Note: the PDK is modified. The flow below ran on ASAP7 with modified .lib files, in which the cells' delays, pin capacitances and power were randomly rescaled. The results are therefore not those of the original ASAP7. The other PDK files (.lef, .gds, wire RC) are unchanged.

**config.mk**
```make
export PLATFORM = asap7
export DESIGN_NAME = load_store_unit
export DESIGN_NICKNAME = d
export VERILOG_FILES = /design/src/rtl/lsu_pkg.sv /design/src/rtl/lsu_lane_align.sv /design/src/rtl/load_store_unit.sv
export SDC_FILE = /design/constraint.sdc
export NUM_CORES = 1
export LEC_CHECK = 0
export ABC_AREA = 1
export ABC_CLOCK_PERIOD_IN_PS = 640
export BUFFER_PORTS_ARGS = -buffer_cell BUFx2_ASAP7_75t_R
export CAP_MARGIN = 10
export CELL_PAD_IN_SITES_DETAIL_PLACEMENT = 1
export CELL_PAD_IN_SITES_GLOBAL_PLACEMENT = 1
export CORE_ASPECT_RATIO = 0.75
export CORE_UTILIZATION = 46
export CORNER = WC
export CTS_CLUSTER_SIZE = 28
export DETAILED_ROUTE_END_ITERATION = 16
export HOLD_SLACK_MARGIN = 3.0
export PLACE_DENSITY_LB_ADDON = 0.1
export SYNTH_ARGS = -nofsm -noshare
export SYNTH_HDL_FRONTEND = slang
export SYNTH_SLANG_ARGS = --single-unit
export WC_NLDM_LIB_FILES = /design/modified/asap7sc7p5t_AO_RVT_SS_nldm_211120.lib /design/modified/asap7sc7p5t_INVBUF_RVT_SS_nldm_220122.lib /design/modified/asap7sc7p5t_OA_RVT_SS_nldm_211120.lib /design/modified/asap7sc7p5t_SIMPLE_RVT_SS_nldm_211120.lib /design/modified/asap7sc7p5t_SEQ_RVT_SS_nldm_220123.lib
```
**constraint.sdc**
```tcl
# times in ps, capacitances in fF
create_clock -name clk -period 640 [get_ports clk]
set_clock_uncertainty 20 [all_clocks]
set_input_delay 128 -clock clk [delete_from_list [all_inputs] [get_ports clk]]
set_output_delay 128 -clock clk [all_outputs]
set_load 1 [all_outputs]
```
**src/rtl/lsu_pkg.sv**
```systemverilog
// Shared definitions for the load/store unit: funct3 encodings, FSM state codes
// and the request legality check used at accept time.
package lsu_pkg;

  localparam logic [2:0] F3_B  = 3'b000;
  localparam logic [2:0] F3_H  = 3'b001;
  localparam logic [2:0] F3_W  = 3'b010;
  localparam logic [2:0] F3_BU = 3'b100;
  localparam logic [2:0] F3_HU = 3'b101;

  typedef logic [2:0] lsu_state_t;

  localparam lsu_state_t ST_IDLE  = 3'd0;
  localparam lsu_state_t ST_RD    = 3'd1;
  localparam lsu_state_t ST_CAP   = 3'd2;
  localparam lsu_state_t ST_MERGE = 3'd3;
  localparam lsu_state_t ST_WR    = 3'd4;
  localparam lsu_state_t ST_RESP  = 3'd5;

  // Returns 1 when the request must be answered with a fault and never reach memory.
  function automatic logic lsu_fault(input logic        is_store,
                                     input logic [2:0]  funct3,
                                     input logic [31:0] addr,
                                     input logic [31:0] mem_words);
    logic bad;
    case (funct3)
      F3_B, F3_BU: bad = 1'b0;
      F3_H, F3_HU: bad = addr[0];
      F3_W:        bad = (addr[1:0] != 2'b00);
      default:     bad = 1'b1;
    endcase
    if (is_store && funct3[2]) bad = 1'b1;
    if ({2'b00, addr[31:2]} >= mem_words) bad = 1'b1;
    return bad;
  endfunction

endpackage

```
**src/rtl/lsu_lane_align.sv**
```systemverilog
// Byte-lane steering: extracts and extends load data from a memory word, and
// merges sub-word store data into the old word for read-modify-write.
module lsu_lane_align
  import lsu_pkg::*;
(
  input  logic [31:0] rd_word,
  input  logic [31:0] wdata,
  input  logic [1:0]  offset,
  input  logic [2:0]  funct3,
  output logic [31:0] load_data,
  output logic [31:0] merge_data
);

  function automatic logic [31:0] extract(input logic [31:0] word,
                                          input logic [1:0]  off,
                                          input logic [2:0]  f3);
    logic [31:0] sh;
    logic [31:0] res;
    // Halves are always 2-byte aligned here, so one byte-granular shift serves both.
    sh = word >> {off, 3'b000};
    case (f3)
      F3_B:    res = {{24{sh[7]}}, sh[7:0]};
      F3_BU:   res = {24'h0, sh[7:0]};
      F3_H:    res = {{16{sh[15]}}, sh[15:0]};
      F3_HU:   res = {16'h0, sh[15:0]};
      F3_W:    res = word;
      default: res = 32'h0;
    endcase
    return res;
  endfunction

  function automatic logic [31:0] merge(input logic [31:0] old_word,
                                        input logic [31:0] wd,
                                        input logic [1:0]  off,
                                        input logic [2:0]  f3);
    logic [4:0]  sh;
    logic [31:0] mask;
    logic [31:0] lane;
    sh = {off, 3'b000};
    case (f3)
      F3_B: begin
        mask = 32'h0000_00FF << sh;
        lane = {24'h0, wd[7:0]} << sh;
      end
      F3_H: begin
        mask = 32'h0000_FFFF << sh;
        lane = {16'h0, wd[15:0]} << sh;
      end
      default: begin
        mask = 32'hFFFF_FFFF;
        lane = wd;
      end
    endcase
    return (old_word & ~mask) | lane;
  endfunction

  assign load_data  = extract(rd_word, offset, funct3);
  assign merge_data = merge(rd_word, wdata, offset, funct3);

endmodule

```
**src/rtl/load_store_unit.sv**
```systemverilog
// RV32I load/store unit: turns byte-addressed requests into word accesses on a
// synchronous-read data memory, with read-modify-write for SB/SH.
module load_store_unit
  import lsu_pkg::*;
#(
  parameter int unsigned MEM_WORDS = 1024
) (
  input  logic        clk,
  input  logic        reset,
  input  logic        req_valid,
  output logic        req_ready,
  input  logic        req_is_store,
  input  logic [2:0]  req_funct3,
  input  logic [31:0] req_addr,
  input  logic [31:0] req_wdata,
  output logic        resp_valid,
  output logic [31:0] resp_rdata,
  output logic        resp_fault,
  output logic [31:0] mem_addr,
  output logic        mem_should_write,
  output logic [31:0] mem_write_data,
  input  logic [31:0] mem_read_data
);

  lsu_state_t  state_q, state_d;
  logic        is_store_q, is_store_d;
  logic [2:0]  funct3_q, funct3_d;
  logic [1:0]  offset_q, offset_d;
  logic [31:0] wdata_q, wdata_d;
  logic [31:0] mem_addr_q, mem_addr_d;
  logic        mem_should_write_q, mem_should_write_d;
  logic [31:0] mem_write_data_q, mem_write_data_d;
  logic        resp_valid_q, resp_valid_d;
  logic        resp_fault_q, resp_fault_d;
  logic [31:0] resp_rdata_q, resp_rdata_d;

  logic [31:0] load_data;
  logic [31:0] merge_data;

  lsu_lane_align u_align (
    .rd_word    (mem_read_data),
    .wdata      (wdata_q),
    .offset     (offset_q),
    .funct3     (funct3_q),
    .load_data  (load_data),
    .merge_data (merge_data)
  );

  always_comb begin
    // NOTE: every signal written below gets a default first, so no path can infer a latch.
    state_d            = state_q;
    is_store_d         = is_store_q;
    funct3_d           = funct3_q;
    offset_d           = offset_q;
    wdata_d            = wdata_q;
    mem_addr_d         = mem_addr_q;
    mem_write_data_d   = mem_write_data_q;
    resp_rdata_d       = resp_rdata_q;
    mem_should_write_d = 1'b0;
    resp_valid_d       = 1'b0;
    resp_fault_d       = 1'b0;

    case (state_q)
      ST_IDLE: begin
        if (req_valid) begin
          is_store_d   = req_is_store;
          funct3_d     = req_funct3;
          offset_d     = req_addr[1:0];
          wdata_d      = req_wdata;
          resp_rdata_d = 32'h0;
          if (lsu_fault(req_is_store, req_funct3, req_addr, 32'(MEM_WORDS))) begin
            state_d      = ST_RESP;
            resp_valid_d = 1'b1;
            resp_fault_d = 1'b1;
          end else begin
            mem_addr_d = {2'b00, req_addr[31:2]};
            if (req_is_store && (req_funct3 == F3_W)) begin
              state_d            = ST_WR;
              mem_should_write_d = 1'b1;
              mem_write_data_d   = req_wdata;
            end else begin
              state_d = ST_RD;
            end
          end
        end
      end
      ST_RD:    state_d = is_store_q ? ST_MERGE : ST_CAP;
      ST_CAP: begin
        state_d      = ST_RESP;
        resp_rdata_d = load_data;
        resp_valid_d = 1'b1;
      end
      ST_MERGE: begin
        state_d            = ST_WR;
        mem_should_write_d = 1'b1;
        mem_write_data_d   = merge_data;
      end
      ST_WR: begin
        state_d      = ST_RESP;
        resp_valid_d = 1'b1;
      end
      ST_RESP:  state_d = ST_IDLE;
      default:  state_d = ST_IDLE;
    endcase
  end

  // NOTE: sequential state uses non-blocking assignments so every flop samples pre-edge values.
  always_ff @(posedge clk) begin
    if (reset) begin
      state_q            <= ST_IDLE;
      is_store_q         <= 1'b0;
      funct3_q           <= 3'b000;
      offset_q           <= 2'b00;
      wdata_q            <= 32'h0;
      mem_addr_q         <= 32'h0;
      mem_should_write_q <= 1'b0;
      mem_write_data_q   <= 32'h0;
      resp_valid_q       <= 1'b0;
      resp_fault_q       <= 1'b0;
      resp_rdata_q       <= 32'h0;
    end else begin
      state_q            <= state_d;
      is_store_q         <= is_store_d;
      funct3_q           <= funct3_d;
      offset_q           <= offset_d;
      wdata_q            <= wdata_d;
      mem_addr_q         <= mem_addr_d;
      mem_should_write_q <= mem_should_write_d;
      mem_write_data_q   <= mem_write_data_d;
      resp_valid_q       <= resp_valid_d;
      resp_fault_q       <= resp_fault_d;
      resp_rdata_q       <= resp_rdata_d;
    end
  end

  assign req_ready        = (state_q == ST_IDLE);
  assign resp_valid       = resp_valid_q;
  assign resp_fault       = resp_fault_q;
  assign resp_rdata       = resp_rdata_q;
  assign mem_addr         = mem_addr_q;
  assign mem_should_write = mem_should_write_q;
  assign mem_write_data   = mem_write_data_q;

endmodule

```
**asap7_excerpts/config.mk**
```make
# Excerpt of asap7/config.mk
# A value set with ?= is a default, which the design's own settings replace.
export DONT_USE_CELLS          = *x1p*_ASAP7* *xp*_ASAP7*
export DONT_USE_CELLS          += SDF* ICG*
export IO_PLACER_H             ?= M4
export IO_PLACER_V             ?= M5
export PLACE_DENSITY ?= 0.60
export MIN_ROUTING_LAYER       ?= M2
export MIN_CLK_ROUTING_LAYER   ?= M4
export MAX_ROUTING_LAYER       ?= M7
```
**asap7_excerpts/tech.lef**
```lef
# Excerpt of asap7/lef/asap7_tech_1x_201209.lef
LAYER M1
  TYPE ROUTING ;
  DIRECTION VERTICAL ;
  PITCH 0.036 ;
  WIDTH 0.018 ;
END M1
LAYER M2
  TYPE ROUTING ;
  DIRECTION HORIZONTAL ;
  WIDTH 0.018 ;
  PITCH 0.045 0.036 ;
END M2
LAYER M3
  TYPE ROUTING ;
  DIRECTION VERTICAL ;
  PITCH 0.036 ;
  WIDTH 0.018 ;
END M3
LAYER M4
  TYPE ROUTING ;
  DIRECTION HORIZONTAL ;
  PITCH 0.048 ;
  WIDTH 0.024 ;
END M4
LAYER M5
  TYPE ROUTING ;
  DIRECTION VERTICAL ;
  PITCH 0.048 ;
  WIDTH 0.024 ;
END M5
LAYER M6
  TYPE ROUTING ;
  DIRECTION HORIZONTAL ;
  PITCH 0.064 ;
  WIDTH 0.032 ;
END M6
LAYER M7
  TYPE ROUTING ;
  DIRECTION VERTICAL ;
  PITCH 0.064 ;
  WIDTH 0.032 ;
  TYPE ROUTING ;
  DIRECTION VERTICAL ;
END M7
# Excerpt of asap7/lef/asap7sc7p5t_28_R_1x_220121a.lef
SITE asap7sc7p5t
  CLASS CORE ;
  SIZE 0.054 BY 0.270 ;
END asap7sc7p5t
```
**asap7_excerpts/setRC.tcl**
```tcl
# Excerpt of asap7/setRC.tcl
# Resistance in kohm and capacitance in fF, per um of wire. Final timing uses extracted values instead.
set_layer_rc -layer M2 -resistance 4.62311E-02 -capacitance 1.84542E-01
set_layer_rc -layer M3 -resistance 3.63251E-02 -capacitance 1.53955E-01
set_layer_rc -layer M4 -resistance 2.03083E-02 -capacitance 1.89434E-01
set_layer_rc -layer M5 -resistance 1.93005E-02 -capacitance 1.71593E-01
set_layer_rc -layer M6 -resistance 1.18619E-02 -capacitance 1.76146E-01
set_layer_rc -layer M7 -resistance 1.25311E-02 -capacitance 1.47030E-01
set_wire_rc -signal -resistance 3.23151E-02 -capacitance 1.73323E-01
set_wire_rc -clock -resistance 5.13971E-02 -capacitance 1.44549E-01
```
**asap7_excerpts/modified/cells.lib**
```liberty
/* modified .lib (not the original values) */
/* An excerpt, not the whole library; the values are the modified ones that the flow read. Cells:
   for some kinds of gate, the type with the most total area after synthesis (run 1). It also covers
   part of the worst setup path after layout (run 1). Delay tables are given for some arcs of that
   path, cut to the rows and columns near its slews and loads. Further tables are examples, with
   their first few index points only. All files have the units and conditions of the first.
   Everything else is left out. */
/* /design/modified/asap7sc7p5t_AO_RVT_SS_nldm_211120.lib (modified) */
library (asap7sc7p5t_AO_RVT_SS_nldm_211120) {
  delay_model : table_lookup;
  capacitive_load_unit (1,ff);
  leakage_power_unit : "1pW";
  time_unit : "1ps";
  voltage_unit : "1V";
  nom_voltage : 0.63;
  lu_table_template (delay_template_7x7_x1) {
    variable_1 : input_net_transition;
    variable_2 : total_output_net_capacitance;
  }
  power_lut_template (power_template_7x7_x1) {
    variable_1 : input_transition_time;
    variable_2 : total_output_net_capacitance;
  }
  cell (AOI21x1_ASAP7_75t_R) {
    area : 0.11664;
    leakage_power () {
      value : 2767.42;
    }
    pin (Y) {
      direction : output;
      function : "(!A1 * !B) + (!A2 * !B)";
      timing () {
        related_pin : "A2";
        timing_sense : negative_unate;
        timing_type : combinational;
        cell_rise (delay_template_7x7_x1) {
          index_1 ("20, 40, 80");
          index_2 ("0.36, 0.72, 1.44");
          values ( \
            "17.081, 19.575, 24.3817", \
            "20.7598, 23.7558, 29.3251", \
            "25.6694, 29.4138, 36.3573" \
          );
        }
      }
      internal_power () {
        related_pin : "B";
        when : "(!A1 * !A2)";
        rise_power (power_template_7x7_x1) {
          index_1 ("5, 10, 20");
          index_2 ("0.36, 0.72, 1.44");
          values ( \
            "0.1846, 0.18686, 0.189059", \
            "0.181418, 0.182617, 0.185729", \
            "0.177747, 0.178927, 0.180302" \
          );
        }
      }
    }
    pin (A1) {
      direction : input;
      capacitance : 0.926505;
    }
    pin (A2) {
      direction : input;
      capacitance : 0.796817;
    }
    pin (B) {
      direction : input;
      capacitance : 0.959715;
    }
  }
}
/* /design/modified/asap7sc7p5t_INVBUF_RVT_SS_nldm_220122.lib (modified) */
library (asap7sc7p5t_INVBUF_RVT_SS_nldm_211120) {
  lu_table_template (delay_template_7x7_x1) {
    variable_1 : input_net_transition;
    variable_2 : total_output_net_capacitance;
  }
  cell (BUFx2_ASAP7_75t_R) {
    area : 0.0729;
    leakage_power () {
      value : 2753.41;
    }
    pin (Y) {
      direction : output;
      function : "A";
    }
    pin (A) {
      direction : input;
      capacitance : 0.471045;
    }
  }
  cell (BUFx3_ASAP7_75t_R) {
    area : 0.08748;
    pin (Y) {
      direction : output;
      function : "A";
      timing () {
        related_pin : "A";
        timing_sense : positive_unate;
        timing_type : combinational;
        cell_rise (delay_template_7x7_x1) {
          index_1 ("10, 20, 40, 80");
          index_2 ("23.04, 46.08");
          values ( \
            "83.4319, 141.169", \
            "87.7872, 145.529", \
            "95.6763, 153.434", \
            "107.425, 165.164" \
          );
        }
      }
    }
    pin (A) {
      direction : input;
      capacitance : 0.546568;
    }
  }
  cell (INVx1_ASAP7_75t_R) {
    area : 0.04374;
    leakage_power () {
      value : 1110.24;
    }
    pin (Y) {
      direction : output;
      function : "!A";
      timing () {
        related_pin : "A";
        timing_sense : negative_unate;
        timing_type : combinational;
        cell_rise (delay_template_7x7_x1) {
          index_1 ("5, 10");
          index_2 ("0.72, 1.44, 2.88");
          values ( \
            "10.0354, 14.7695, 24.1175", \
            "11.8226, 16.5894, 25.948" \
          );
        }
      }
    }
    pin (A) {
      direction : input;
      capacitance : 0.486163;
    }
  }
}
/* /design/modified/asap7sc7p5t_OA_RVT_SS_nldm_211120.lib (modified) */
library (asap7sc7p5t_OA_RVT_SS_nldm_211120) {
  lu_table_template (delay_template_7x7_x1) {
    variable_1 : input_net_transition;
    variable_2 : total_output_net_capacitance;
  }
  power_lut_template (power_template_7x7_x1) {
    variable_1 : input_transition_time;
    variable_2 : total_output_net_capacitance;
  }
  cell (OAI21x1_ASAP7_75t_R) {
    area : 0.11664;
    leakage_power () {
      value : 2119.22;
    }
    pin (Y) {
      direction : output;
      function : "(!A1 * !A2) + (!B)";
      timing () {
        related_pin : "A2";
        timing_sense : negative_unate;
        timing_type : combinational;
        cell_fall (delay_template_7x7_x1) {
          index_1 ("40, 80, 160");
          index_2 ("0.72, 1.44");
          values ( \
            "14.1641, 17.0468", \
            "18.4758, 22.2302", \
            "24.2107, 29.3455" \
          );
        }
      }
      internal_power () {
        related_pin : "B";
        when : "(!A1 * A2)";
        rise_power (power_template_7x7_x1) {
          index_1 ("5, 10");
          index_2 ("0.72, 1.44");
          values ( \
            "0.234282, 0.237213", \
            "0.230117, 0.233042" \
          );
        }
      }
    }
    pin (A1) {
      direction : input;
      capacitance : 1.00768;
    }
    pin (A2) {
      direction : input;
      capacitance : 0.85688;
    }
    pin (B) {
      direction : input;
      capacitance : 1.14421;
    }
  }
}
/* /design/modified/asap7sc7p5t_SIMPLE_RVT_SS_nldm_211120.lib (modified) */
library (asap7sc7p5t_SIMPLE_RVT_SS_nldm_211120) {
  lu_table_template (delay_template_7x7_x1) {
    variable_1 : input_net_transition;
    variable_2 : total_output_net_capacitance;
  }
  cell (AND2x2_ASAP7_75t_R) {
    area : 0.08748;
    leakage_power () {
      value : 4155.57;
    }
    pin (Y) {
      direction : output;
      function : "(A * B)";
    }
    pin (A) {
      direction : input;
      capacitance : 0.380372;
    }
    pin (B) {
      direction : input;
      capacitance : 0.41683;
    }
  }
  cell (AND2x4_ASAP7_75t_R) {
    area : 0.1458;
    pin (Y) {
      direction : output;
      function : "(A * B)";
      timing () {
        related_pin : "A";
        timing_sense : positive_unate;
        timing_type : combinational;
        cell_rise (delay_template_7x7_x1) {
          index_1 ("40, 80, 160, 320");
          index_2 ("2.88, 5.76, 11.52");
          values ( \
            "32.9552, 38.0649, 47.0568", \
            "39.5922, 44.8661, 54.0655", \
            "48.9357, 54.461, 63.8951", \
            "61.3498, 67.3749, 77.1789" \
          );
        }
      }
      timing () {
        related_pin : "B";
        timing_sense : positive_unate;
        timing_type : combinational;
        cell_rise (delay_template_7x7_x1) {
          index_1 ("40, 80");
          index_2 ("2.88, 5.76, 11.52");
          values ( \
            "34.4603, 39.5498, 48.6131", \
            "42.4678, 47.7067, 56.9317" \
          );
        }
      }
    }
    pin (A) {
      direction : input;
      capacitance : 0.809891;
    }
    pin (B) {
      direction : input;
      capacitance : 0.777642;
    }
  }
  cell (NAND2x1_ASAP7_75t_R) {
    area : 0.08748;
    leakage_power () {
      value : 1958.21;
    }
    pin (Y) {
      direction : output;
      function : "(!A) + (!B)";
      timing () {
        related_pin : "B";
        timing_sense : negative_unate;
        timing_type : combinational;
        cell_rise (delay_template_7x7_x1) {
          index_1 ("10, 20, 40");
          index_2 ("0.72, 1.44");
          values ( \
            "18.4287, 24.9656", \
            "23.1634, 29.462", \
            "30.4993, 38.7918" \
          );
        }
      }
    }
    pin (A) {
      direction : input;
      capacitance : 0.712172;
    }
    pin (B) {
      direction : input;
      capacitance : 0.711822;
    }
  }
  cell (NOR2x1_ASAP7_75t_R) {
    area : 0.08748;
    leakage_power () {
      value : 2353.4;
    }
    pin (Y) {
      direction : output;
      function : "(!A * !B)";
      timing () {
        related_pin : "A";
        timing_sense : negative_unate;
        timing_type : combinational;
        cell_rise (delay_template_7x7_x1) {
          index_1 ("5, 10");
          index_2 ("0.72, 1.44");
          values ( \
            "17.7098, 23.6154", \
            "19.7825, 25.732" \
          );
        }
      }
    }
    pin (A) {
      direction : input;
      capacitance : 0.902597;
    }
    pin (B) {
      direction : input;
      capacitance : 0.917428;
    }
  }
  cell (OR4x1_ASAP7_75t_R) {
    area : 0.10206;
    leakage_power () {
      value : 1487.45;
    }
    pin (Y) {
      direction : output;
      function : "(A) + (B) + (C) + (D)";
      timing () {
        related_pin : "A";
        timing_sense : positive_unate;
        timing_type : combinational;
        cell_rise (delay_template_7x7_x1) {
          index_1 ("5, 10, 20");
          index_2 ("0.72, 1.44, 2.88");
          values ( \
            "18.3665, 23.0158, 31.9229", \
            "20.152, 24.8021, 33.7577", \
            "23.5207, 28.1805, 37.0325" \
          );
        }
      }
    }
    pin (A) {
      direction : input;
      capacitance : 0.432111;
    }
    pin (B) {
      direction : input;
      capacitance : 0.397706;
    }
    pin (C) {
      direction : input;
      capacitance : 0.394565;
    }
    pin (D) {
      direction : input;
      capacitance : 0.409458;
    }
  }
  cell (TIELOx1_ASAP7_75t_R) {
    area : 0.04374;
    leakage_power () {
      value : 4.23654;
    }
    pin (L) {
      direction : output;
      function : "0";
    }
  }
}
/* /design/modified/asap7sc7p5t_SEQ_RVT_SS_nldm_220123.lib (modified) */
library (asap7sc7p5t_SEQ_RVT_SS_nldm_220123) {
  lu_table_template (delay_template_7x7) {
    variable_1 : input_net_transition;
    variable_2 : total_output_net_capacitance;
  }
  power_lut_template (passive_power_template_7x1) {
    variable_1 : input_transition_time;
  }
  cell (DFFHQNx1_ASAP7_75t_R) {
    area : 0.2916;
    leakage_power () {
      value : 5540.9;
    }
    pin (QN) {
      direction : output;
      function : "IQN";
    }
    pin (CLK) {
      direction : input;
      capacitance : 0.41984;
      internal_power () {
        when : "(!D * !QN)";
        fall_power (passive_power_template_7x1) {
          index_1 ("5, 10");
          values ( \
            "0.279807, 0.278503" \
          );
        }
      }
    }
    pin (D) {
      direction : input;
      capacitance : 0.493242;
    }
    ff (IQN,IQNN) {
      clocked_on : "CLK";
      next_state : "!D";
    }
  }
  cell (DFFHQNx2_ASAP7_75t_R) {
    area : 0.30618;
    pin (QN) {
      direction : output;
      function : "IQN";
      timing () {
        related_pin : "CLK";
        timing_sense : non_unate;
        timing_type : rising_edge;
        cell_rise (delay_template_7x7) {
          index_1 ("20, 40, 80");
          index_2 ("1.44, 2.88");
          values ( \
            "93.4289, 103.3", \
            "100.986, 110.84", \
            "112.562, 122.425" \
          );
        }
      }
    }
    pin (CLK) {
      direction : input;
      capacitance : 0.42128;
    }
    pin (D) {
      direction : input;
      capacitance : 0.493575;
    }
    ff (IQN,IQNN) {
      clocked_on : "CLK";
      next_state : "!D";
    }
  }
}
```
The following results are with the modified .lib, not the original.
# Word-level counts from Yosys, hierarchy flattened

Cells that the tools add are included.

Reduce and logical (&&, ||, !) cells: 16
Order comparisons: 1
Muxes and demuxes: 26
Eq/ne operators: 15
Bitwise logic cells: 5
Shifts and indexed selects: 5

Operators with widths:

| operator                | number |
|---|---|
| $pmux W32 S2            | 4 |
| $pmux W32 S5            | 1 |
| $mux W32                | 4 |
| $and A32 B32 Y32        | 1 |
| $not A32 Y32            | 1 |
| $or A32 B32 Y32         | 1 |
| $shl A16 B5 Y32         | 1 |
| $shl A16 B5 Y32 const A | 1 |
| $shl A8 B5 Y32          | 1 |
| $shl A8 B5 Y32 const A  | 1 |
| $shr A32 B5 Y16         | 1 |
| $ge A30 B11 Y1 const B  | 1 |
| $eq A3 B3 Y1 const B    | 5 |
| $eq A3 B2 Y1 const B    | 4 |
| $pmux W3 S4             | 1 |
| $mux W1                 | 10 |
| $eq A3 B1 Y1 const B    | 3 |
| $logic_not A3 Y1        | 3 |
| $mux W3                 | 3 |
| $reduce_or A2 Y1        | 4 |
| $reduce_bool A2 Y1      | 3 |
| $ne A2 B2 Y1 const B    | 2 |
| $pmux W1 S2             | 2 |
| $reduce_and A2 Y1       | 2 |
| 6 further kinds         | 8 |

Bits of input ports: 103
Word-level logic and storage cells: 79
Register bits after elaboration: 138
Output and inout bits: 100

# Longest topological paths before layout

Gate-level depths: netlist (run 1).

Depth in word-level cells: 10
Depth in mapped cells: 10

# Modules after synthesis

Synthesis (run 1) repeated with hierarchy kept, for this count alone.

Cells, all modules: 1,194
Area total of the unflattened synthesis: 131.905 sq um

Modules (own cells, without submodules):

| module          | sequential area each (sq um) | cells an instance | instances | area each (sq um) |
|---|---|---|---|---|
| load_store_unit | 40.241                       | 809               | 1         | 96.403 |
| lsu_lane_align  | 0.000                        | 385               | 1         | 35.502 |

# Worst setup path before layout (run 1)

Ideal clock, no wire load.

Kind: input-to-reg
Start point: input port req_funct3[2]
End point: register mem_write_data_q[28] (netlist: mem_write_data[28])
Data arrival time: 406.7 ps
Cell stages on the path: 9
Data required time: 589.2 ps
Setup slack: 182.5 ps
Cell sequence: INVx1 > AND2x2 > OAI21x1 > AND3x2 > AND3x1 > AOI21x1 > BUFx2 > NAND2x1 > AND2x2

Longest elaborated chain between the ends: 9
Elaborated cells between the ends (all ways): 17
Those cells by class: 6 x eq/ne; 5 x mux; 6 x reduce/logical

Ends and longest elaborated chain:

| item                                 | line                   | text |
|---|---|---|
| start, declared                      | load_store_unit.sv:13  | `input logic [2:0] req_funct3,` |
| $eq A3 B1 Y1 (tied with other cells) | lsu_pkg.sv:26          | `case (funct3)` |
| $reduce_or A2 Y1                     | lsu_pkg.sv:26          |  |
| $pmux W1 S3                          | lsu_pkg.sv:26          |  |
| $mux W1                              | lsu_pkg.sv:32          | `if (is_store && funct3[2]) bad = 1'b1;` |
| $mux W1                              | lsu_pkg.sv:33          | `if ({2'b00, addr[31:2]} >= mem_words) bad = 1'b1;` |
| $mux W1                              | load_store_unit.sv:65  | `if (req_valid) begin` |
| $mux W1                              | load_store_unit.sv:63  | `case (state_q)` |
| $ne A2 B2 Y1 (no line)               | --                     |  |
| $reduce_and A4 Y1 (no line) (*)      | --                     |  |
| end signal, assigned                 | load_store_unit.sv:129 | `mem_write_data_q <= mem_write_data_d;` |
| end, declared                        | load_store_unit.sv:32  | `logic [31:0] mem_write_data_q, mem_write_data_d;` |

Every way passes the cells marked *; elsewhere a longest branch is shown, timed or not. The select of a mux whose other input is x is not followed.
A chain may end at the register's enable or synchronous reset.

# Worst setup path in the final report (run 1)

Start point: register offset_q[0]
End point: register resp_rdata_q[23] (netlist: resp_rdata[23])

Longest elaborated chain between the ends: 3

Ends and longest elaborated chain:

| item                   | line                   | text |
|---|---|---|
| start, declared        | load_store_unit.sv:28  | `logic [1:0] offset_q, offset_d;` |
| start signal, assigned | load_store_unit.sv:125 | `offset_q <= offset_d;` |
| $shr A32 B5 Y16        | lsu_lane_align.sv:20   | `sh = word >> {off, 3'b000};` |
| $pmux W32 S5           | lsu_lane_align.sv:21   | `case (f3)` |
| $pmux W32 S2           | load_store_unit.sv:63  |  |
| end signal, assigned   | load_store_unit.sv:132 | `resp_rdata_q <= resp_rdata_d;` |
| end, declared          | load_store_unit.sv:35  | `logic [31:0] resp_rdata_q, resp_rdata_d;` |

No other way between the ends.

# The excerpt's cells in the synthesized netlist (run 1)

Instances and area:

| cell             | number | area of all instances (sq um) |
|---|---|---|
| DFFHQNx1         | 138    | 40.241 |
| AOI21x1          | 76     | 8.865 |
| OAI21x1          | 74     | 8.631 |
| INVx1            | 189    | 8.267 |
| AND2x2           | 83     | 7.261 |
| BUFx2            | 80     | 5.832 |
| NAND2x1          | 65     | 5.686 |
| NOR2x1           | 23     | 2.012 |
| BUFx3            | 12     | 1.050 |
| OR4x1            | 9      | 0.919 |
| AND2x4           | 2      | 0.292 |
| TIELOx1          | 1      | 0.044 |
| other types (20) | 278    | 28.825 |
| total            | 1,030  | 117.923 |

# Worst setup path after layout (run 1), arc by arc

Extracted parasitics: loads include the wires, and delays are computed at the effective capacitance, not at the whole load.

Kind: reg-to-reg
Clock arrival at the launching flip-flop: 142.4 ps

Arc by arc:

| cell     | arc     | edge in and out | wire delay to the input (ps) | slew at the input (ps) | fanout | load capacitance (fF) | cell delay (ps) | arrival at the output (ps) |
|---|---|---|---|---|---|---|---|---|
| DFFHQNx2 | CLK->QN | rise->rise      | 0.0                          | 26.7                   | 2      | 1.61                  | 97.1            | 239.5 |
| BUFx3    | A->Y    | rise->rise      | 0.1                          | 37.7                   | 30     | 25.12                 | 97.1            | 336.6 |
| AND2x4   | A->Y    | rise->rise      | 5.2                          | 156.2                  | 12     | 8.53                  | 58.2            | 400.0 |
| AOI22x1  | B2->Y   | rise->fall      | 0.4                          | 38.0                   | 1      | 0.83                  | 24.5            | 424.8 |
| NAND2x1  | B->Y    | fall->rise      | 0.1                          | 27.3                   | 2      | 1.27                  | 31.1            | 456.0 |
| AND2x4   | B->Y    | rise->rise      | 0.1                          | 40.4                   | 9      | 7.23                  | 41.4            | 497.5 |
| AO21x2   | B->Y    | rise->rise      | 0.3                          | 31.6                   | 16     | 17.09                 | 84.1            | 582.0 |
| OAI21x1  | A2->Y   | rise->fall      | 4.1                          | 142.6                  | 1      | 1.05                  | 25.2            | 611.3 |
| AOI21x1  | A2->Y   | fall->rise      | 0.1                          | 28.3                   | 1      | 0.58                  | 20.3            | 631.6 |

Data arrival time: 631.7 ps
Data required time: 736.2 ps
Setup slack: 104.6 ps

The following results are with the modified .lib, not the original.
==> impl_results.md, run 1 <==
- Fin cells: 1297
- Simple-Gate Fraction of Synth Area: 0.186
- Top cell type's share of synthesized area: 0.341
- Vias in the first global route: 8520
- R2r startpoint: offset_q[0]
- Crit-path max FO: 30
- Clock-pin slew on the worst setup and hold paths: 29 ps
- Vias: 9124
- Worst Setup End Kind: flip-flop
- P per Cell Area: 4650 nW/um^2
- Root Driver: BUFx4
- XOR/XNOR Fraction of Synth Area: 0
- Largest family of logic cells by synthesized area: compound AO/OA/AOI/OAI gates
- First-pass GRT wire length: 4560 um
- TritonCTS sink count: 138
- Worst R2R End: resp_rdata[23]
- Maxcap violations: 0
- Sequential cell fraction of total power: 0.266
- Clock share of power: 0.265
- Placed Cells incl. Taps: 1249
- Clock Latency Late Sink: 147 ps
- Synthesized netlist cell count: 1030
- # diodes: 0
- Final hold viol count: 0
- Final wirelength: 3010 um
- Antenna viol nets, final: 0
- Most frequent cells in the layout: 217 x BUFx2, 188 x INVx1, 137 x DFFHQNx1
- Max_slew headroom: 0.311
- Post-CTS resize count: 0
- Area grow syn2layout: 15.9%
- Number of fill cells: 1895
- Status: finished clean
- Worst endpoint required time: 736 ps
- Drt drc: 0
- P_int: 348 uW
- Switching power: 284 uW
- PortBufs: 200
- Comb pwr share: 0.468
- Max Slew Vio Count: 0
- DR WL/cell: 2.32 um
- Setup slack, reg-to-reg: 105 ps
- Synth cell types: 32
- Mean post-synth cell area: 0.114 um^2
- Largest net degree at the start of global routing: 45
- Fraction of layout cells with a size suffix above 1: 0.367
- Tmin final: 535 ps
- # rows: 51
- Compound-gate portion of the synthesized area: 0.329
- Yosys reg bits: 138
- Period Utilization, post-route: 0.837
- Commonest non-fill, non-tap cell in the layout: BUFx2
- Synth Cell Area: 118 um^2
- Die Height: 15.9 um
- CP startpoint: offset_q[0]
- Setup crit end: resp_rdata[23]
- Worst Path Arrival: 632 ps
- Routability Congestion: 0.572
- Worst Tran Pin Value: 220 ps
- Top_reg_cell synth: DFFHQNx1
- Setup tns final: 0 ps
- IO Pins: 203
- Initial core utilization: 0.465
- RSZ-0062 raised after global routing: no
- Ys Warns: 1
- # H-tree levels: 4
- Final setup viols: 0
- DIE WIDTH: 20.5 um
- Number of DRC markers in iteration 0: 173
- Tot GR Track Use: 0.114
- Sw Share: 0.448
- Pleak: 2820 nW
- Core area: 254 um^2
- Register area share after synthesis: 0.341
- Clk buf depth: 2
- Total die area: 325 um^2
- Core Util, Final: 0.539
- Max IR drop VDD: 2030 uV
- GRT overflow: 0
- Total CTS buffers: 17
- Adder-Cell Fraction of Synth Area: 0
- Depth of the most critical reg-to-reg path: 8
- Vias per inst: 7.03
- Hold Path Class: input port to flip-flop
- Yosys top cell by area: DFFHQNx1
- CP Class: flip-flop to flip-flop
- Fmax: 1870 MHz
- Drt first pass iters: 3
- Synth area leaders: DFFHQNx1 34%, AOI21x1 7.5%, OAI21x1 7.3%, INVx1 7.0%, AND2x2 6.2%
- Post-CTS setup buffer count: 0
- Hpwl dp: 2310 um
- Startpoint Class: flip-flop
- NumNets Final: 1285
- Post-synth ARST share: 0
- CTS tree: done
==> critical path, stage by stage, from the launching register on <==
cell and delay [ps]:
DFFHQNx2 97, BUFx3 97, AND2x4 58, AOI22x1 24
NAND2x1 31, AND2x4 41, AO21x2 84, OAI21x1 25
AOI21x1 20
==> stage by stage <==
step	hold slack, ps	instance area [um^2]	worst slack (ps)	power (mW)
global placement	71.2	129	113	0.467
floorplan	69.6	118	182	0.431
finish	7.61	137	105	0.635
detailed placement	71.2	129	107	0.468
global route	3.17	137	87.5	0.661
CTS	3.14	136	113	0.636
==> cell usage after synthesis, types with 3 or more instances <==
cell / n
AND2x2: 83
AND3x1: 51
AO22x1: 23
OAI22x1: 12
BUFx5: 3
BUFx6f: 3
OA211x2: 30
BUFx2: 80
OR4x1: 9
INVx1: 189
AOI22x1: 4
OA21x2: 48
OR3x1: 9
NAND2x1: 65
AO21x1: 82
OAI21x1: 74
AOI21x1: 76
BUFx3: 12
NOR2x1: 23
DFFHQNx1: 138
==> layer usage <==
metal  part of all wire  wire length, um  up-vias  global-route usage
M1                    -                -     3611                   -
M3                 0.42             1270      466               0.201
M4                0.092              276      120              0.0378
M6                    0                0        0                   0
M7                    0                0        -                   0
M2                 0.44             1320     4927               0.285
M5                0.046              137        0              0.0350
==> kinds of logic after synthesis <==
kind of cell / Yosys count
other cells: 1
simple gates: 245
compound gates: 352
flops: 138
buf+inv: 294
==> layout make-up <==
cell class              count  area (um^2)  share of cell area
multi-input cells         597         60.8               0.445
flip-flops and latches    138         40.3               0.294
repair buffers            233         17.5               0.128
inverters                 193         8.56              0.0626
clock buffers              22         4.83              0.0353
well taps                 102         2.97              0.0218
clock inverters            10         1.66              0.0122
tie cells                   2       0.0875            0.000640
==> sequential cells by signal (all words and copies together), names as in the netlist <==
register / flops
funct3_q: 3
is_store_q: 1
mem_addr: 30
mem_should_write: 1
mem_write_data: 32
offset_q: 2
resp_fault: 1
resp_rdata: 32
resp_valid: 1
state_q: 3
wdata_q: 32
==> power groups by stage <==
stage,combinational (mW),sequential (mW),clock (mW)
4_1_cts,0.296,0.169,0.170
3_5_place_dp,0.294,0.174,0
6_report,0.297,0.169,0.168
3_3_place_gp,0.293,0.174,0
5_1_grt,0.313,0.171,0.177
2_1_floorplan,0.259,0.172,0
==> worst min-delay path by stage <==
stage / startpoint / end / slack, ps / cells past startpoint
6_report: req_addr[8] / mem_addr[6] / 8 / 4
4_1_cts: req_addr[6] / mem_addr[4] / 3 / 4
5_1_grt: req_addr[3] / mem_addr[1] / 3 / 4
2_1_floorplan: funct3_q[0] / funct3_q[0] / 70 / 1
3_5_place_dp: mem_addr[16] / mem_addr[16] / 71 / 2
3_3_place_gp: mem_addr[25] / mem_addr[25] / 71 / 2
==> timing repair <==
item	CTS	global route
setup endpoints to repair	0	0
hold buffers	12	4
hold endpoints to repair	12	4
Note: power is estimated with default switching activity, not from simulation.
==> inputs of run 2 (changes only) <==
- ABC_AREA: 1 -> 0
- ABC_CLOCK_PERIOD_IN_PS: 640 -> 470
- CORE_UTILIZATION: 46 -> 38
- clock period: 640 -> 470 ps (I/O delays scaled with it)
The following results are with the modified .lib, not the original.
==> run 2 against run 1 <==
Net effect: clock power increased by 23%; non-clock buffer count grew 96; worst setup slack got worse by 88 ps; global-route usage down 0.63 points; via count increased by 3.4%; sequential power rose by 32%; synthesized area down 2.8%; die area increased by 16%; final cell count decreased by 1.6%; maximum frequency rose by 18%; critical path depth down 1; register-to-register slack got worse by 88 ps; critical endpoint is now mem_write_data[21]; highest routed layer unchanged.
==> impl_results.md, run 2 <==
- Routability Congestion: 0.560
- Status: finished clean
- Max_slew headroom: 0.489
- Design area: 137 um^2
- Synth area leaders: DFFHQNx1 35%, OA211x2 9.9%, BUFx2 6.5%, INVx1 5.2%, NOR2x1 4.1%
- Worst Path Arrival: 555 ps
- Synthesized netlist cell count: 952
- Post-synth ARST share: 0
- Worst hold slack: 12.6 ps
- Largest net degree at the start of global routing: 47
- PortBufs: 200
- GRT overflow: 0
- Sequential cell fraction of total power: 0.311
- Vias: 9435
- NumNets Final: 1256
- Tmin final: 453 ps
- Initial core utilization: 0.386
- Worst Tran Pin Value: 163 ps
- Synth cell types: 37
- Mean post-synth cell area: 0.120 um^2
- Worst endpoint required time: 571 ps
- P_int: 415 uW
- P per Cell Area: 5240 nW/um^2
- Crit-path max FO: 13
- Switching power: 299 uW
- Hold Path Class: input port to flip-flop
- Drt drc: 0
- Comb pwr share: 0.400
- RSZ-0062 raised after global routing: no
- DIE WIDTH: 22.1 um
- Overall power: 717 uW
- Number of DRC markers in iteration 0: 236
- Die Height: 17.0 um
- Total die area: 376 um^2
- Max Slew Vio Count: 0
- M4 Wirelength: 299 um
- # H-tree levels: 4
- IO Pins: 203
- Ys Warns: 1
- Drt first pass iters: 4
- Most frequent cells in the layout: 277 x BUFx2, 137 x DFFHQNx1, 134 x INVx1
- First-pass GRT wire length: 4920 um
- Routed M2 length: 1450 um
- Sw Share: 0.417
- Most common cell in the netlist: DFFHQNx1
- Max IR drop VDD: 2020 uV
- Clock Latency Late Sink: 145 ps
- Top_reg_cell synth: DFFHQNx1
- Core Util, Final: 0.461
- Register area share after synthesis: 0.351
- Core area: 297 um^2
- Commonest non-fill, non-tap cell in the layout: BUFx2
- Startpoint Class: flip-flop
- CP Class: flip-flop to flip-flop
- Placed Cells incl. Taps: 1164
- TritonCTS sink count: 138
- Vias in the first global route: 8693
- Maxcap violations: 0
- Tot GR Track Use: 0.107
- Yosys top cell by area: DFFHQNx1
- Worst Setup End Kind: flip-flop
- Fraction of layout cells with a size suffix above 1: 0.525
- Final setup viols: 0
- Hpwl dp: 2420 um
- # rows: 55
- # diodes: 0
- Top cell type's share of synthesized area: 0.351
- CP Cell Sequence: BUFx6f, INVx1, OR4x1, OA22x2, NOR2x1, OA211x2, AO21x2
- Post-synth top cells: 138 x DFFHQNx1, 135 x INVx1, 102 x BUFx2
- Total CTS buffers: 17
- Setup slack at placement: -53.9 ps
- CTS tree: done
- Final wirelength: 3400 um
- Clock share of power: 0.289
- Setup WS post-layout: 17.0 ps
- Clock-pin slew on the worst setup and hold paths: 27 ps
- Area grow syn2layout: 19.3%
- DP Area: 125 um^2
- DR WL/cell: 2.66 um
- Vias per inst: 7.39
- Setup tns final: 0 ps
- Crit path max-delay cell type: DFFHQNx1
- Yosys reg bits: 138
- Antenna viol nets, final: 0
- Delay of the slowest critical-path stage: 106 ps
- M3 WL post-DR: 1510 um
- Root Driver: BUFx4
- Pleak: 2890 nW
- Period Utilization, post-route: 0.964
- Synth Cell Area: 115 um^2
- Final hold viol count: 0
- Fin cells: 1276
- Clk buf depth: 2
- Fmax: 2210 MHz
run 2: cell types whose count changed in the layout (fill, tap and decap cells not counted), sizes merged, moves of 13 or more:
cell | previous run | this run
BUF | 255 | 351
AOI21 | 76 | 1
OA211 | 30 | 97
OAI21 | 74 | 17
AND2 | 85 | 32
INV | 200 | 147
NAND2 | 65 | 26
OR2 | 0 | 33
NOR2 | 24 | 54
AO221 | 1 | 25
AO21 | 83 | 66
OA21 | 48 | 35
run 2: layout make-up:
cell class,count,area (um^2)
multi-input cells,528,56.4
flip-flops and latches,138,40.3
clock buffers,22,4.18
fillers,2077,160
well taps,110,3.21
clock inverters,10,0.919
repair buffers,329,25.6
inverters,137,6.05
tie cells,2,0.0875
run 2: cells by family (layout without fill, tap and decap cells):
logic type	after synthesis	count (layout)	share of synthesized area
compound gates	305	306	0.312
simple gates	221	221	0.177
buf+inv	286	498	0.159
other cells	1	2	0.000382
xor+xnor	1	1	0.00140
flops	138	138	0.351
run 2: power by group through the flow:
stage	clock, mW	sequential, mW	combinational [mW]
floorplan	0	0.223	0.237
global placement	0	0.229	0.275
detailed placement	0	0.229	0.276
CTS	0.210	0.223	0.286
global route	0.220	0.225	0.304
finish	0.207	0.223	0.287
run 2: layer usage:
metal / up-vias / share of wire / GRT usage
M1: 3609 / - / -
M2: 5153 / 0.43 / 0.257
M3: 544 / 0.45 / 0.202
M4: 129 / 0.088 / 0.0378
M5: 0 / 0.038 / 0.0290
M6: 0 / 0 / 0
M7: - / 0 / 0
run 2: critical path, delay by kind of cell (launching register included):
| family | cells | cell delay [ps] |
|---|---|---|
| simple gates | 2 | 111 |
| flops | 1 | 106 |
| compound gates | 3 | 101 |
| buf+inv | 2 | 88 |
run 2: final timing paths:
kind / start / endpoint / slack [ps] / cells after the start
max reg2reg: funct3_q[1] / mem_write_data[21] / 17 / 7
min: mem_read_data[10] / resp_rdata[10] / 13 / 3
min reg2reg: mem_addr[12] / mem_addr[12] / 70 / 2
max: funct3_q[1] / mem_write_data[21] / 17 / 7
run 2: repair_timing:
item / CTS / global route
endpoints found under the hold margin: 52 / 7
pin swaps: 1 / 0
setup buffers: 3 / 0
setup endpoints to repair: 25 / 26
cloned: 0 / 1
resized for setup: 3 / 7
hold buffers: 71 / 6
==> inputs of run 3 (changes only) <==
- ABC_CLOCK_PERIOD_IN_PS: 470 -> 370
- TNS_END_PERCENT: unset -> 30
- clock period: 470 -> 370 ps (I/O delays scaled with it)
The following results are with the modified .lib, not the original.
==> run 3 against run 2 <==
Net effect: the run now ends with negative setup slack unresolved; core utilization increased by 4.3 points; maximum frequency rose by 1.6%; register-to-register slack worse by 93 ps; non-clock buffer count grew 100; first-iteration DRC count rose by 7.2%; global-route usage grew 0.84 points; largest cell class unchanged; largest power group unchanged.
==> impl_results.md, run 3 (synthesized netlist as in run 2, its figures left out) <==
- IO Pins: 203
- Max IR drop VDD: 2530 uV
- Pleak: 3390 nW
- Setup tns final: -6179 ps
- Comb pwr share: 0.438
- Setup WS post-layout: -76.0 ps
- # H-tree levels: 4
- Period Utilization, post-route: 1.21
- Vias: 10100
- Switching power: 404 uW
- Fmax: 2240 MHz
- First-pass GRT wire length: 5280 um
- Clock Latency Late Sink: 148 ps
- Placed Cells incl. Taps: 1200
- Fin cells: 1378
- Final hold viol count: 0
- Overall power: 976 uW
- DR WL/cell: 2.66 um
- Core Util, Final: 0.503
- Clock share of power: 0.273
- Drt drc: 0
- Antenna viol nets, final: 0
- Status: complete, but fails checks
- Clock-pin slew on the worst setup and hold paths: 28 ps
- Worst Path Arrival: 547 ps
- Largest net degree at the start of global routing: 66
- Drt first pass iters: 4
- Initial core utilization: 0.386
- Worst Setup End Kind: flip-flop
- Worst Tran Pin Value: 134 ps
- Design area: 149 um^2
- Fraction of layout cells with a size suffix above 1: 0.574
- Core area: 297 um^2
- Maxcap violations: 0
- Vias per inst: 7.30
- Final setup viols: 212
- Hold Path Class: input port to flip-flop
- Commonest non-fill, non-tap cell in the layout: BUFx2
- P_int: 569 uW
- Vias in the first global route: 9098
- Startpoint Class: flip-flop
- P per Cell Area: 6540 nW/um^2
- Hpwl dp: 2570 um
- Max Slew Vio Count: 0
- Sequential cell fraction of total power: 0.289
- Number of DRC markers in iteration 0: 253
- NumNets Final: 1358
- Total die area: 376 um^2
- Die Height: 17.0 um
- PortBufs: 200
- DP Area: 129 um^2
- Max_slew headroom: 0.583
- Sw Share: 0.413
- Total CTS buffers: 17
- GRT overflow: 0
- Most frequent cells in the layout: 227 x BUFx2, 157 x BUFx3, 138 x DFFHQNx1
- # rows: 55
- Worst endpoint required time: 471 ps
- Area grow syn2layout: 30.3%
- Root Driver: BUFx4
- Routability Congestion: 0.572
- Clk buf depth: 2
- Setup slack at placement: -128 ps
- Tot GR Track Use: 0.116
- Final wirelength: 3660 um
- TritonCTS sink count: 138
- # diodes: 0
- Crit-path max FO: 8
- Worst hold slack: 8.97 ps
- DIE WIDTH: 22.1 um
- Failing checks: negative setup slack
- RSZ-0062 raised after global routing: yes
- CP Class: flip-flop to flip-flop
- CTS tree: done
- Tmin final: 446 ps
## run 3: cell types whose count changed in the layout (fill, tap and decap cells not counted), sizes merged
cell	previous run	this run
BUF	351	452
INV	147	146
NOR2	54	55
OR2	33	34
## run 3: power groups by stage
stage | combinational [mW] | sequential (mW) | clock, mW
2_1_floorplan | 0.308 | 0.284 | 0
3_3_place_gp | 0.377 | 0.289 | 0
3_5_place_dp | 0.378 | 0.289 | 0
4_1_cts | 0.421 | 0.281 | 0.270
5_1_grt | 0.450 | 0.283 | 0.282
6_report | 0.428 | 0.282 | 0.267
## run 3: what timing repair did
action | in CTS | in global routing
hold buffers | 109 | 14
hold endpoints to repair | 110 | 14
gates cloned | 8 | 0
gates resized for setup | 144 | 14
endpoints found under the setup margin | 200 | 230
pin swaps | 16 | 8
setup buffers | 6 | 11
## run 3: cell type report
type,instances,area [um^2]
clock buffers,23,4.34
tie cells,2,0.0875
fillers,2147,147
inverters,137,6.17
flip-flops and latches,138,40.2
well taps,110,3.21
repair buffers,429,37.2
clock inverters,9,0.846
multi-input cells,530,57.3
## run 3: path summary, 6_finish.rpt
kind / depth (start not counted) / slack, ps / endpoint / startpoint
max: 7 / -76 / resp_rdata[14] / offset_q[1]
min: 4 / 9 / offset_q[1] / req_addr[1]
max reg2reg: 7 / -76 / resp_rdata[14] / offset_q[1]
min reg2reg: 2 / 71 / mem_addr[16] / mem_addr[16]
## run 3: metal layers
layer | track usage | vias up | wire length [um]
M7 | 0 | - | 0
M6 | 0 | 0 | 0
M2 | 0.283 | 5483 | 1540
M5 | 0.0296 | 0 | 142
M1 | - | 3815 | -
M3 | 0.217 | 620 | 1630
M4 | 0.0372 | 145 | 353
## run 3: critical path, stage by stage, from the launching register on
cell and delay (ps):
DFFHQNx1 100, BUFx6f 47, NAND2x2 16, OA211x2 39, OR3x1 62, NOR2x2 46, AO221x1 48, AO32x1 39
